==> src/rtl/polaris_pkg.sv <==
// ---------------------------------------------------------------------------
// polaris_pkg
// Shared definitions for the 64-bit processor data bus to 16-bit Wishbone
// bridge: transfer-size encodings, bridge FSM state encodings and two small
// helpers that decode a request's size into alignment and beat count.
// Ports: none (package).
// ---------------------------------------------------------------------------
package polaris_pkg;

  localparam int ADR_W  = 64;
  localparam int DAT_W  = 64;
  localparam int BUS_W  = 16;
  localparam int NBEATS = DAT_W / BUS_W;

  // Transfer size as presented by the processor D master.
  typedef enum logic [1:0] {
    SIZ_BYTE  = 2'd0,
    SIZ_HALF  = 2'd1,
    SIZ_WORD  = 2'd2,
    SIZ_DWORD = 2'd3
  } siz_e;

  // Bridge sequencer states.
  typedef enum logic [1:0] {
    IDLE = 2'd0,
    BUS  = 2'd1,
    DONE = 2'd2
  } state_e;

  // A request is misaligned when its address is not a multiple of its size.
  // Bytes can never be misaligned.
  function automatic logic misaligned(input logic [1:0] siz,
                                      input logic [2:0] adr_lo);
    logic res;
    case (siz)
      SIZ_HALF:  res = adr_lo[0];
      SIZ_WORD:  res = |adr_lo[1:0];
      SIZ_DWORD: res = |adr_lo;
      default:   res = 1'b0;
    endcase
    return res;
  endfunction

  // Index of the final 16-bit beat for a given size (beats - 1).
  function automatic logic [1:0] last_beat(input logic [1:0] siz);
    logic [1:0] res;
    case (siz)
      SIZ_WORD:  res = 2'd1;
      SIZ_DWORD: res = 2'd3;
      default:   res = 2'd0;
    endcase
    return res;
  endfunction

endpackage

==> src/rtl/dbus_bridge16_if.sv <==
// ---------------------------------------------------------------------------
// dbus_bridge16_if
// 16-bit Wishbone-style bus between the bridge (master) and a bus target
// (slave).
// Signals:
//   wb_cyc_o  cycle in progress            (master -> slave)
//   wb_stb_o  beat strobe                  (master -> slave)
//   wb_we_o   write enable                 (master -> slave)
//   wb_adr_o  64-bit byte address, bit0=0  (master -> slave)
//   wb_sel_o  byte-lane select, lane0=even (master -> slave)
//   wb_dat_o  16-bit write data            (master -> slave)
//   wb_ack_i  beat acknowledge             (slave -> master)
//   wb_dat_i  16-bit read data             (slave -> master)
// ---------------------------------------------------------------------------
interface dbus_bridge16_if;
  import polaris_pkg::*;

  logic             wb_cyc_o;
  logic             wb_stb_o;
  logic             wb_we_o;
  logic [ADR_W-1:0] wb_adr_o;
  logic [1:0]       wb_sel_o;
  logic [BUS_W-1:0] wb_dat_o;
  logic             wb_ack_i;
  logic [BUS_W-1:0] wb_dat_i;

  modport master (
    output wb_cyc_o, wb_stb_o, wb_we_o, wb_adr_o, wb_sel_o, wb_dat_o,
    input  wb_ack_i, wb_dat_i
  );

  modport slave (
    input  wb_cyc_o, wb_stb_o, wb_we_o, wb_adr_o, wb_sel_o, wb_dat_o,
    output wb_ack_i, wb_dat_i
  );

endinterface

==> src/rtl/dbus_bridge16_dext.sv <==
// ---------------------------------------------------------------------------
// dext
// Purely combinational sign/zero extension of assembled read data to 64 bits.
// Ports:
//   i_raw    64-bit raw data, valid bits right-justified
//   i_siz    transfer size (byte/half/word/dword)
//   i_signed 1 = sign-extend, 0 = zero-extend (ignored for dword)
//   o_ext    64-bit extended result
// ---------------------------------------------------------------------------
module dext
  import polaris_pkg::*;
(
  input  logic [DAT_W-1:0] i_raw,
  input  logic [1:0]       i_siz,
  input  logic             i_signed,
  output logic [DAT_W-1:0] o_ext
);

  always_comb begin
    o_ext = i_raw;
    case (i_siz)
      SIZ_BYTE:  o_ext = {{56{i_signed & i_raw[7]}},  i_raw[7:0]};
      SIZ_HALF:  o_ext = {{48{i_signed & i_raw[15]}}, i_raw[15:0]};
      SIZ_WORD:  o_ext = {{32{i_signed & i_raw[31]}}, i_raw[31:0]};
      default:   o_ext = i_raw;
    endcase
  end

endmodule

==> src/rtl/dbus_bridge16.sv <==
// ---------------------------------------------------------------------------
// dbus_bridge16
// Bridges a 64-bit processor data port onto a 16-bit Wishbone-style bus.
// A request is latched in IDLE, split into 1/2/4 16-bit beats in BUS with
// cyc held continuously, and completed with a single-cycle dack_o in DONE.
// Misaligned requests skip the bus and complete with derr_o.
// Ports:
//   clk_i, reset_i          clock, asynchronous active-high reset
//   dcyc_i, dstb_i          processor request qualifiers
//   dwe_i, dsiz_i,dsigned_i write enable, size, signed load
//   dadr_i, dwdat_i         64-bit address, 64-bit write data
//   dack_o                  completion strobe (one cycle)
//   derr_o                  misalignment strobe (with dack_o)
//   drdat_o                 extended read data (valid with dack_o)
//   wb                      16-bit bus, master side
// ---------------------------------------------------------------------------
module dbus_bridge16
  import polaris_pkg::*;
(
  input  logic              clk_i,
  input  logic              reset_i,
  input  logic              dcyc_i,
  input  logic              dstb_i,
  input  logic              dwe_i,
  input  logic [1:0]        dsiz_i,
  input  logic              dsigned_i,
  input  logic [ADR_W-1:0]  dadr_i,
  input  logic [DAT_W-1:0]  dwdat_i,
  output logic              dack_o,
  output logic [DAT_W-1:0]  drdat_o,
  output logic              derr_o,
  dbus_bridge16_if.master   wb
);

  // Latched request and sequencer state.
  state_e           r_state;
  logic             r_we;
  logic [1:0]       r_siz;
  logic             r_signed;
  logic [ADR_W-1:0] r_adr;
  logic [DAT_W-1:0] r_wdat;
  logic [1:0]       r_beat;

  state_e           w_state_next;
  logic             w_req;
  logic             w_bus;
  logic             w_done;
  logic             w_last;
  logic             w_beat_ack;
  logic             w_err;
  logic [ADR_W-1:0] w_adr_base;
  logic [3:0][BUS_W-1:0] w_rbuf;
  logic [7:0]       w_byte;
  logic [DAT_W-1:0] w_raw;
  logic [DAT_W-1:0] w_ext;

  assign w_req      = dcyc_i & dstb_i;
  assign w_bus      = (r_state == BUS);
  assign w_done     = (r_state == DONE);
  assign w_last     = (r_beat == last_beat(r_siz));
  assign w_beat_ack = w_bus & wb.wb_ack_i;
  // Error flag is re-derived from the latched request rather than stored.
  assign w_err      = misaligned(r_siz, r_adr[2:0]);

  // -------------------------------------------------------------------------
  // FSM
  // -------------------------------------------------------------------------
  always_ff @(posedge clk_i or posedge reset_i) begin
    if (reset_i) begin
      r_state <= IDLE;
    end else begin
      r_state <= w_state_next;
    end
  end

  always_comb begin
    w_state_next = r_state;
    case (r_state)
      IDLE: begin
        if (w_req) begin
          w_state_next = misaligned(dsiz_i, dadr_i[2:0]) ? DONE : BUS;
        end
      end
      BUS: begin
        if (wb.wb_ack_i && w_last) begin
          w_state_next = DONE;
        end
      end
      DONE:    w_state_next = IDLE;
      default: w_state_next = IDLE;
    endcase
  end

  // -------------------------------------------------------------------------
  // Request latch and beat counter
  // -------------------------------------------------------------------------
  always_ff @(posedge clk_i or posedge reset_i) begin
    if (reset_i) begin
      r_we     <= 1'b0;
      r_siz    <= 2'd0;
      r_signed <= 1'b0;
      r_adr    <= '0;
      r_wdat   <= '0;
    end else if ((r_state == IDLE) && w_req) begin
      r_we     <= dwe_i;
      r_siz    <= dsiz_i;
      r_signed <= dsigned_i;
      r_adr    <= dadr_i;
      r_wdat   <= dwdat_i;
    end
  end

  always_ff @(posedge clk_i or posedge reset_i) begin
    if (reset_i) begin
      r_beat <= 2'd0;
    end else if ((r_state == IDLE) && w_req) begin
      r_beat <= 2'd0;
    end else if (w_beat_ack) begin
      // Wraps to 0 after the fourth dword beat; unused once in DONE.
      r_beat <= r_beat + 2'd1;
    end
  end

  // -------------------------------------------------------------------------
  // Read buffer: one 16-bit register per beat slot
  // -------------------------------------------------------------------------
  generate
    for (genvar gi = 0; gi < NBEATS; gi++) begin : g_rbuf
      logic [BUS_W-1:0] r_half;

      always_ff @(posedge clk_i or posedge reset_i) begin
        if (reset_i) begin
          r_half <= '0;
        end else if (w_beat_ack && (r_beat == 2'(gi))) begin
          r_half <= wb.wb_dat_i;
        end
      end

      assign w_rbuf[gi] = r_half;
    end
  endgenerate

  // -------------------------------------------------------------------------
  // Bus-side outputs: all forced to zero outside BUS
  // -------------------------------------------------------------------------
  assign w_adr_base  = {r_adr[ADR_W-1:1], 1'b0};

  assign wb.wb_cyc_o = w_bus;
  assign wb.wb_stb_o = w_bus;
  assign wb.wb_we_o  = w_bus & r_we;
  assign wb.wb_adr_o = w_bus ? (w_adr_base + {61'd0, r_beat, 1'b0}) : '0;

  always_comb begin
    wb.wb_sel_o = 2'b00;
    if (w_bus) begin
      if (r_siz == SIZ_BYTE) begin
        wb.wb_sel_o = r_adr[0] ? 2'b10 : 2'b01;
      end else begin
        wb.wb_sel_o = 2'b11;
      end
    end
  end

  always_comb begin
    wb.wb_dat_o = '0;
    if (w_bus && r_we) begin
      if (r_siz == SIZ_BYTE) begin
        // Byte is replicated on both lanes; sel picks the live one.
        wb.wb_dat_o = {2{r_wdat[7:0]}};
      end else begin
        wb.wb_dat_o = r_wdat[{r_beat, 4'b0000} +: BUS_W];
      end
    end
  end

  // -------------------------------------------------------------------------
  // CPU-side completion
  // -------------------------------------------------------------------------
  assign w_byte = r_adr[0] ? w_rbuf[0][15:8] : w_rbuf[0][7:0];

  always_comb begin
    w_raw = w_rbuf;
    case (r_siz)
      SIZ_BYTE: w_raw = {56'd0, w_byte};
      SIZ_HALF: w_raw = {48'd0, w_rbuf[0]};
      SIZ_WORD: w_raw = {32'd0, w_rbuf[1], w_rbuf[0]};
      default:  w_raw = w_rbuf;
    endcase
  end

  dext u_dext (
    .i_raw    (w_raw),
    .i_siz    (r_siz),
    .i_signed (r_signed),
    .o_ext    (w_ext)
  );

  assign dack_o  = w_done;
  assign derr_o  = w_done & w_err;
  assign drdat_o = (w_done && !r_we && !w_err) ? w_ext : '0;

endmodule

==> src/flat_wrapper.sv <==
// flat-port wrapper written by rule: the top's interface ports become plain ports
module dbus_bridge16_flat import polaris_pkg::*;
  (clk_i, reset_i, dcyc_i, dstb_i, dwe_i, dsiz_i, dsigned_i, dadr_i, dwdat_i, dack_o, drdat_o, derr_o, wb_wb_cyc_o, wb_wb_stb_o, wb_wb_we_o, wb_wb_adr_o, wb_wb_sel_o, wb_wb_dat_o, wb_wb_ack_i, wb_wb_dat_i);
  dbus_bridge16_if wb_i ();
  input  logic clk_i;
  input  logic reset_i;
  input  logic dcyc_i;
  input  logic dstb_i;
  input  logic dwe_i;
  input  logic [1:0] dsiz_i;
  input  logic dsigned_i;
  input  logic [ADR_W-1:0] dadr_i;
  input  logic [DAT_W-1:0] dwdat_i;
  output logic dack_o;
  output logic [DAT_W-1:0] drdat_o;
  output logic derr_o;
  output wire logic [$bits(wb_i.wb_cyc_o)-1:0] wb_wb_cyc_o;
  output wire logic [$bits(wb_i.wb_stb_o)-1:0] wb_wb_stb_o;
  output wire logic [$bits(wb_i.wb_we_o)-1:0] wb_wb_we_o;
  output wire logic [$bits(wb_i.wb_adr_o)-1:0] wb_wb_adr_o;
  output wire logic [$bits(wb_i.wb_sel_o)-1:0] wb_wb_sel_o;
  output wire logic [$bits(wb_i.wb_dat_o)-1:0] wb_wb_dat_o;
  input wire logic [$bits(wb_i.wb_ack_i)-1:0] wb_wb_ack_i;
  input wire logic [$bits(wb_i.wb_dat_i)-1:0] wb_wb_dat_i;
  assign wb_wb_cyc_o = wb_i.wb_cyc_o;
  assign wb_wb_stb_o = wb_i.wb_stb_o;
  assign wb_wb_we_o = wb_i.wb_we_o;
  assign wb_wb_adr_o = wb_i.wb_adr_o;
  assign wb_wb_sel_o = wb_i.wb_sel_o;
  assign wb_wb_dat_o = wb_i.wb_dat_o;
  assign wb_i.wb_ack_i = wb_wb_ack_i;
  assign wb_i.wb_dat_i = wb_wb_dat_i;
  dbus_bridge16 u_core (.clk_i(clk_i), .reset_i(reset_i), .dcyc_i(dcyc_i), .dstb_i(dstb_i), .dwe_i(dwe_i), .dsiz_i(dsiz_i), .dsigned_i(dsigned_i), .dadr_i(dadr_i), .dwdat_i(dwdat_i), .dack_o(dack_o), .drdat_o(drdat_o), .derr_o(derr_o), .wb(wb_i));
endmodule
==> config.mk <==
export PLATFORM = asap7
export DESIGN_NAME = dbus_bridge16_flat
export DESIGN_NICKNAME = d
export VERILOG_FILES = /design/src/rtl/polaris_pkg.sv /design/src/rtl/dbus_bridge16_if.sv /design/src/rtl/dbus_bridge16_dext.sv /design/src/rtl/dbus_bridge16.sv /design/src/flat_wrapper.sv
export SDC_FILE = /design/constraint.sdc
export NUM_CORES = 1
export LEC_CHECK = 0
export ABC_AREA = 1
export BUFFER_PORTS_ARGS = -buffer_cell BUFx2_ASAP7_75t_R
export CAP_MARGIN = 20
export CORE_MARGIN = 3
export CORE_UTILIZATION = 45
export CORNER = BC
export DETAILED_ROUTE_END_ITERATION = 16
export GPL_ROUTABILITY_DRIVEN = 0
export PLACE_DENSITY_LB_ADDON = 0.15
export SYNTH_ARGS = -nofsm -noshare
export SYNTH_HDL_FRONTEND = slang
export SYNTH_SLANG_ARGS = --single-unit
==> constraint.sdc <==
# times in ps, capacitances in fF
create_clock -name clk_i -period 700 [get_ports clk_i]
set_clock_uncertainty 10 [all_clocks]
set_input_delay 70 -clock clk_i [delete_from_list [all_inputs] [get_ports clk_i]]
set_output_delay 70 -clock clk_i [all_outputs]
set_load 2 [all_outputs]
==> results of run 1 <==
[sequential cells by signal, summed over array words and instances, names as in the netlist]
name	count
u_core.g_rbuf.r_half	64
u_core.r_adr	64
u_core.r_beat	2
u_core.r_signed	1
u_core.r_siz	2
u_core.r_state	2
u_core.r_wdat	64
u_core.r_we	1
[layout make-up]
| class | instances | area, sq um | share of cell area, % |
|---|---|---|---|
| Tie cell | 201 | 8.79 | 3.75 |
| Clock inverter | 10 | 1.84 | 0.784 |
| Timing Repair Buffer | 440 | 32.8 | 14.0 |
| Clock buffer | 22 | 4.10 | 1.75 |
| Multi-Input combinational cell | 1026 | 98.4 | 42.0 |
| Tap cell | 150 | 4.37 | 1.87 |
| Inverter | 182 | 8.06 | 3.44 |
| Sequential cell | 200 | 75.8 | 32.4 |
[synth_stat cells, drive strengths merged]
cell type    n
BUF         88
TIEHI        1
MAJ          1
NOR2       293
OAI21       28
TIELO        1
AND3        80
XOR2         3
AO22        32
AOI21       97
DFFASRHQN  200
AND2        15
XNOR2        1
OA21        35
FA           1
OR2          1
NAND3       16
NOR3         1
AOI211       2
NAND2      204
INV        182
AO21       216
[worst max-delay path, delay by kind of cell, from the launching register on]
| kind | cells | cell delay, ps |
|---|---|---|
| AOI/OAI and AO/OA | 2 | 108 |
| and+or+nand+nor | 1 | 15 |
| buffers and inverters | 3 | 140 |
| DFF | 1 | 68 |
[per-stage QoR]
| step | instances | utilization, % | hold WS (ps) | total power, mW |
|---|---|---|---|---|
| 2_1_floorplan | 1697 | - | 35.8 | 1.94 |
| 5_1_grt | 2231 | 56.5 | 0.136 | 2.60 |
| 3_5_place_dp | 2072 | 52.8 | 37.8 | 2.15 |
| 6_report | 2231 | 56.5 | 6.50 | 2.50 |
| 3_3_place_gp | 2070 | 52.7 | 37.9 | 2.13 |
| 4_1_cts | 2214 | 56.2 | 0.0544 | 2.51 |
[worst min-delay path by stage]
stage	cells after the start	startpoint	slack, ps	to
CTS	2	dadr_i[52]	0.05	u_core.r_adr[52]
floorplan	2	u_core.g_rbuf[0].r_half[2]	36	u_core.g_rbuf[0].r_half[2]
finish	2	dadr_i[57]	7	u_core.r_adr[57]
global route	2	dadr_i[57]	0.1	u_core.r_adr[57]
global placement	2	u_core.g_rbuf[0].r_half[2]	38	u_core.g_rbuf[0].r_half[2]
detailed placement	2	u_core.g_rbuf[0].r_half[4]	38	u_core.g_rbuf[0].r_half[4]
[what timing repair did]
item | 4_1_cts | 5_1_grt
hold endpoints to repair | 110 | 17
endpoints found under the setup margin | 0 | 0
hold buffers | 110 | 17
[report_power, final]
part | total, mW | switching, mW | internal (mW)
Sequential | 0.934 | 0.227 | 0.707
Clock | 0.344 | 0.172 | 0.173
Combinational | 1.22 | 0.678 | 0.547
[metal layers]
metal  GRT usage [%]  up-vias
M7                 0        -
M6                 0        0
M1                 -     5711
M5              4.35        6
M4              5.60      226
M3              16.7      965
M2              18.6     8065
[logic make-up after synthesis]
group | synth area share (%)
compound gates | 22.0
other cells | 0.0463
fa+ha+maj | 0.177
xor+xnor | 0.339
simple gates | 29.5
buf+inv | 7.84
flops | 40.1
==> results.yml, run 1 <==
flow_run:
  max_cap_viol_count: 0
timing:
  min_period_ps: 522
  setup_violations: 0
  rsz0062_at_grt: "no"
  fmax_ghz: 1.92
  hold_violations: 0
  drv_slew: 0
  timing_worst_slew_pin_value_ps: 291
  tns_ps: 0
  relSlewSlack_pct: 9.21
  finalCritPeriodShare_pct: 74.5
  setup_slack_ps: 178
drt:
  drt_iter0_markers: 362
  wl_m4_um: 776
  antenna_left: 0
  wl_per_cell_um: 2.44
  drc: 0
  wl_m3_um: 2390
  wl_um: 5430
  via_count: 15000
  via_per_inst: 6.71
  m2_length_um: 1860
  dr.pass1.iters: 3
grt:
  grt_pass1_wl_um: 7950
  grt_start_max_net_pins: 124
  grt.total_usage_pct: 9.16
  grt-ovfl-total: 0
  grt_pass1_vias: 13600
die:
  rows: 75
  dieArea_sq_um: 702
  ios: 304
  fp.dieW_um: 26.5
  design.core.area_sq_um: 414
  die_h_um: 26.5
  initial_core_util_pct: 45.6
setup_path:
  worstSetupEndpointType: "output port"
  required_ps: 620
  reg2reg_depth: 5
  crit_chain: "INVx1 > AO21x1 > AO21x2 > BUFx3 > NOR2x1 > BUFx2"
  slowest_stage: "AO21x2"
  r2r-end: "u_core.r_adr[17]"
  startpoint: "u_core.r_siz[1]"
  cp.arrival_ps: 442
  worstSetupPathType: "reg -> out"
  cpPeakStageDelay_ps: 83
  path_max_fanout: 47
  start_kind: "flop"
  regToRegSetupSlack_ps: 353
  crit_end: "drdat_o[4]"
  r2r_start: "u_core.r_state[1]"
synthesis:
  synth_cell_type_count: 29
  synth_area_per_cell_sq_um: 0.126
  yosysSeqAreaShare_pct: 40.1
  syn_area_sq_um: 189
  synth_warnings: 1
  yosysTopAreaCell: "DFFASRHQNx1"
  ys_ff_latch: 200
  syn_inst: 1498
  synth_top_area_share_pct: 40.1
  synth_area_leaders: "DFFASRHQNx1 40%, NOR2x1 13%, AO21x1 10%"
cts:
  clk_latency_ps: 68
  cts_made_buffers: 17
  cts_tree: "done"
  cts.htree.levels: 4
  cts-resized-gates: 0
  clockRootBuffer: "BUFx4"
  postCtsSetupRepairBufs: 0
  max-clock-path-buffers: 2
  clock_sinks: 200
  cts.clk_slew.worst_paths_ps: 14
final_layout:
  final_area_sq_um: 234
  fin_nets: 2222
  mostFrequentLayoutCell: "BUFx2"
  diodes: 0
  final_cell_mix: "431 x BUFx2, 282 x NOR2x1, 215 x AO21x1"
  drive_gt1_share_pct: 26.5
  nFillCells: 2338
  syn_to_final_growth_pct: 23.9
power_and_ir_drop:
  power_density_nw_per_um2: 10700
  total_leakage_power_nw: 111
  irDropWorstVdd_v: 0.00369
min_path:
  hold_class: "in -> reg"
run_status:
  outcome: "finished, final reports clean"
placement:
  placed_cell_area_sq_um: 219
  portBuffers: 302
  dpl.hpwl_um: 4210
  dp_worst_setup_slack_ps: 276
Note: power is estimated with default switching activity, not from simulation.
==> inputs of run 2 (changes only) <==
==> constraint.sdc (replaced) <==
# times in ps, capacitances in fF
create_clock -name clk_i -period 426 [get_ports clk_i]
set_clock_uncertainty 10 [all_clocks]
set_input_delay 42.6 -clock clk_i [delete_from_list [all_inputs] [get_ports clk_i]]
set_output_delay 42.6 -clock clk_i [all_outputs]
set_load 2 [all_outputs]
==> results.yml, run 2 (synthesis results as in run 1) <==
timing:
  hold_violations: 0
  finalCritPeriodShare_pct: 96.6
  relSlewSlack_pct: 38.0
  setup_violations: 0
  min_period_ps: 411
  hold-worst-slack_ps: 4.21
  timing_worst_slew_pin_value_ps: 198
  fmax_ghz: 2.43
  drv_slew: 0
drt:
  wl_per_cell_um: 2.30
  wl_um: 5830
  via_count: 16600
  via_per_inst: 6.55
  dr.pass1.iters: 6
  antenna_left: 0
  drt_iter0_markers: 354
  drc: 0
cts:
  cts.clk_slew.worst_paths_ps: 16
  clockRootBuffer: "BUFx4"
  max-clock-path-buffers: 2
  cts.htree.levels: 4
  clk_latency_ps: 66
  cts_made_buffers: 17
  cts_tree: "done"
  clock_sinks: 200
final_layout:
  reg.largest.list: "u_core.g_rbuf.r_half (64), u_core.r_adr (64), u_core.r_wdat (64)"
  diodes: 0
  final_area_sq_um: 256
  drive_gt1_share_pct: 36.0
  syn_to_final_growth_pct: 35.6
  mostFrequentLayoutCell: "BUFx2"
  fin_nets: 2530
  final_cell_mix: "721 x BUFx2, 282 x NOR2x1, 215 x AO21x1"
setup_path:
  required_ps: 373
  crit_chain: "NOR2x1 > FAx1 > NOR2x2 > NAND2x2 > NOR2x2 > NAND2x1 > NOR2x2 > NAND2x1 > XNOR2x2 > NOR2x1 > BUFx2"
  cp.arrival_ps: 359
  reg2reg_depth: 5
  worstSetupPathType: "reg -> out"
  regToRegSetupSlack_ps: 113
  r2r-end: "u_core.g_rbuf[0].r_half[10]"
  path_buf_inv: 1
  cpMostUsedCell: "NOR2x2"
  cpPeakStageDelay_ps: 56
  crit_cells: 11
  slowest_stage: "DFFASRHQNx1"
  path_max_fanout: 7
  crit_end: "wb_wb_adr_o[43]"
  critPathTopFamily: "simple AND/OR/NAND/NOR gates"
  worstSetupEndpointType: "output port"
  r2r_start: "u_core.r_state[0]"
  startpoint: "u_core.r_beat[0]"
  start_kind: "flop"
grt:
  grt_pass1_wl_um: 8640
  grt_pass1_vias: 15300
  grt-ovfl-total: 0
  grt_start_max_net_pins: 71
  grt.total_usage_pct: 9.78
flow_run:
  max_cap_viol_count: 0
power_and_ir_drop:
  finalPower_mw: 4.39
  power_density_nw_per_um2: 17100
  total_leakage_power_nw: 125
  irDropWorstVdd_v: 0.00562
die:
  die_h_um: 26.5
  ios: 304
  rows: 75
  dieArea_sq_um: 702
  initial_core_util_pct: 45.6
  fp.dieW_um: 26.5
  design.core.area_sq_um: 414
placement:
  placed_cell_area_sq_um: 220
  dpl.hpwl_um: 4330
  portBuffers: 302
min_path:
  hold_class: "in -> reg"
run_status:
  outcome: "finished, final reports clean"
run 2: cell type report:
cell class / count / area, sq um
fill: 2332 / 158
clock buffer: 20 / 3.95
tie: 201 / 8.79
tap: 150 / 4.37
multi-input combinational: 1026 / 98.4
clock inverter: 12 / 1.66
inverter: 182 / 8.09
timing repair buffer: 748 / 55.3
sequential: 200 / 75.8
run 2: stage by stage:
stage / utilization [%] / setup slack, ps / cells / setup TNS (ps)
final: 61.9 / 14.6 / 2539 / 0
after global placement: 53.0 / 77.6 / 2081 / 0
after global routing: 61.9 / -0.446 / 2539 / -0.446
after detailed placement: 53.0 / 73.0 / 2081 / 0
after CTS: 61.6 / 1.32 / 2527 / 0
after floorplan: - / 116 / 1697 / 0
run 2: power breakdown:
part           switching [mW]  leakage (nW)  total (mW)  internal [mW]
Sequential              0.379          22.8        1.54           1.16
Combinational            1.19          97.3        2.28           1.09
Clock                   0.292          4.73       0.573          0.281
run 2: repair_timing:
action	4_1_cts	5_1_grt
setup endpoints to repair	3	14
setup buffers	1	6
pin swaps	1	3
endpoints found under the hold margin	246	9
hold buffers	413	6
resized for setup	0	1
run 2: worst min path at each step:
stage                                    start                           to  slack (ps)  depth (start not counted)
global route                    wb_wb_dat_i[1]   u_core.g_rbuf[1].r_half[1]        0.05                          4
floorplan                           dadr_i[27]             u_core.r_adr[27]          36                          1
global placement    u_core.g_rbuf[0].r_half[2]   u_core.g_rbuf[0].r_half[2]          37                          2
detailed placement  u_core.g_rbuf[0].r_half[2]   u_core.g_rbuf[0].r_half[2]          37                          2
CTS                                 dadr_i[60]             u_core.r_adr[60]         0.1                          4
finish                         wb_wb_dat_i[15]  u_core.g_rbuf[3].r_half[15]           4                          4
run 2: layer usage:
| metal | track usage [%] | wire (um) | up-vias |
|---|---|---|---|
| M7 | 0 | 0 | - |
| M6 | 0 | 0 | 0 |
| M5 | 3.66 | 335 | 6 |
| M4 | 4.80 | 800 | 222 |
| M3 | 19.5 | 2750 | 1080 |
| M2 | 20.0 | 1940 | 9001 |
| M1 | - | - | 6327 |
run 2: worst register-to-register path, stage by stage, from the launching register on:
cell	delay, ps
DFFASRHQNx1	50
INVx1	17
AND3x1	70
NAND2x1	97
NAND2x1	35
OA21x2	19
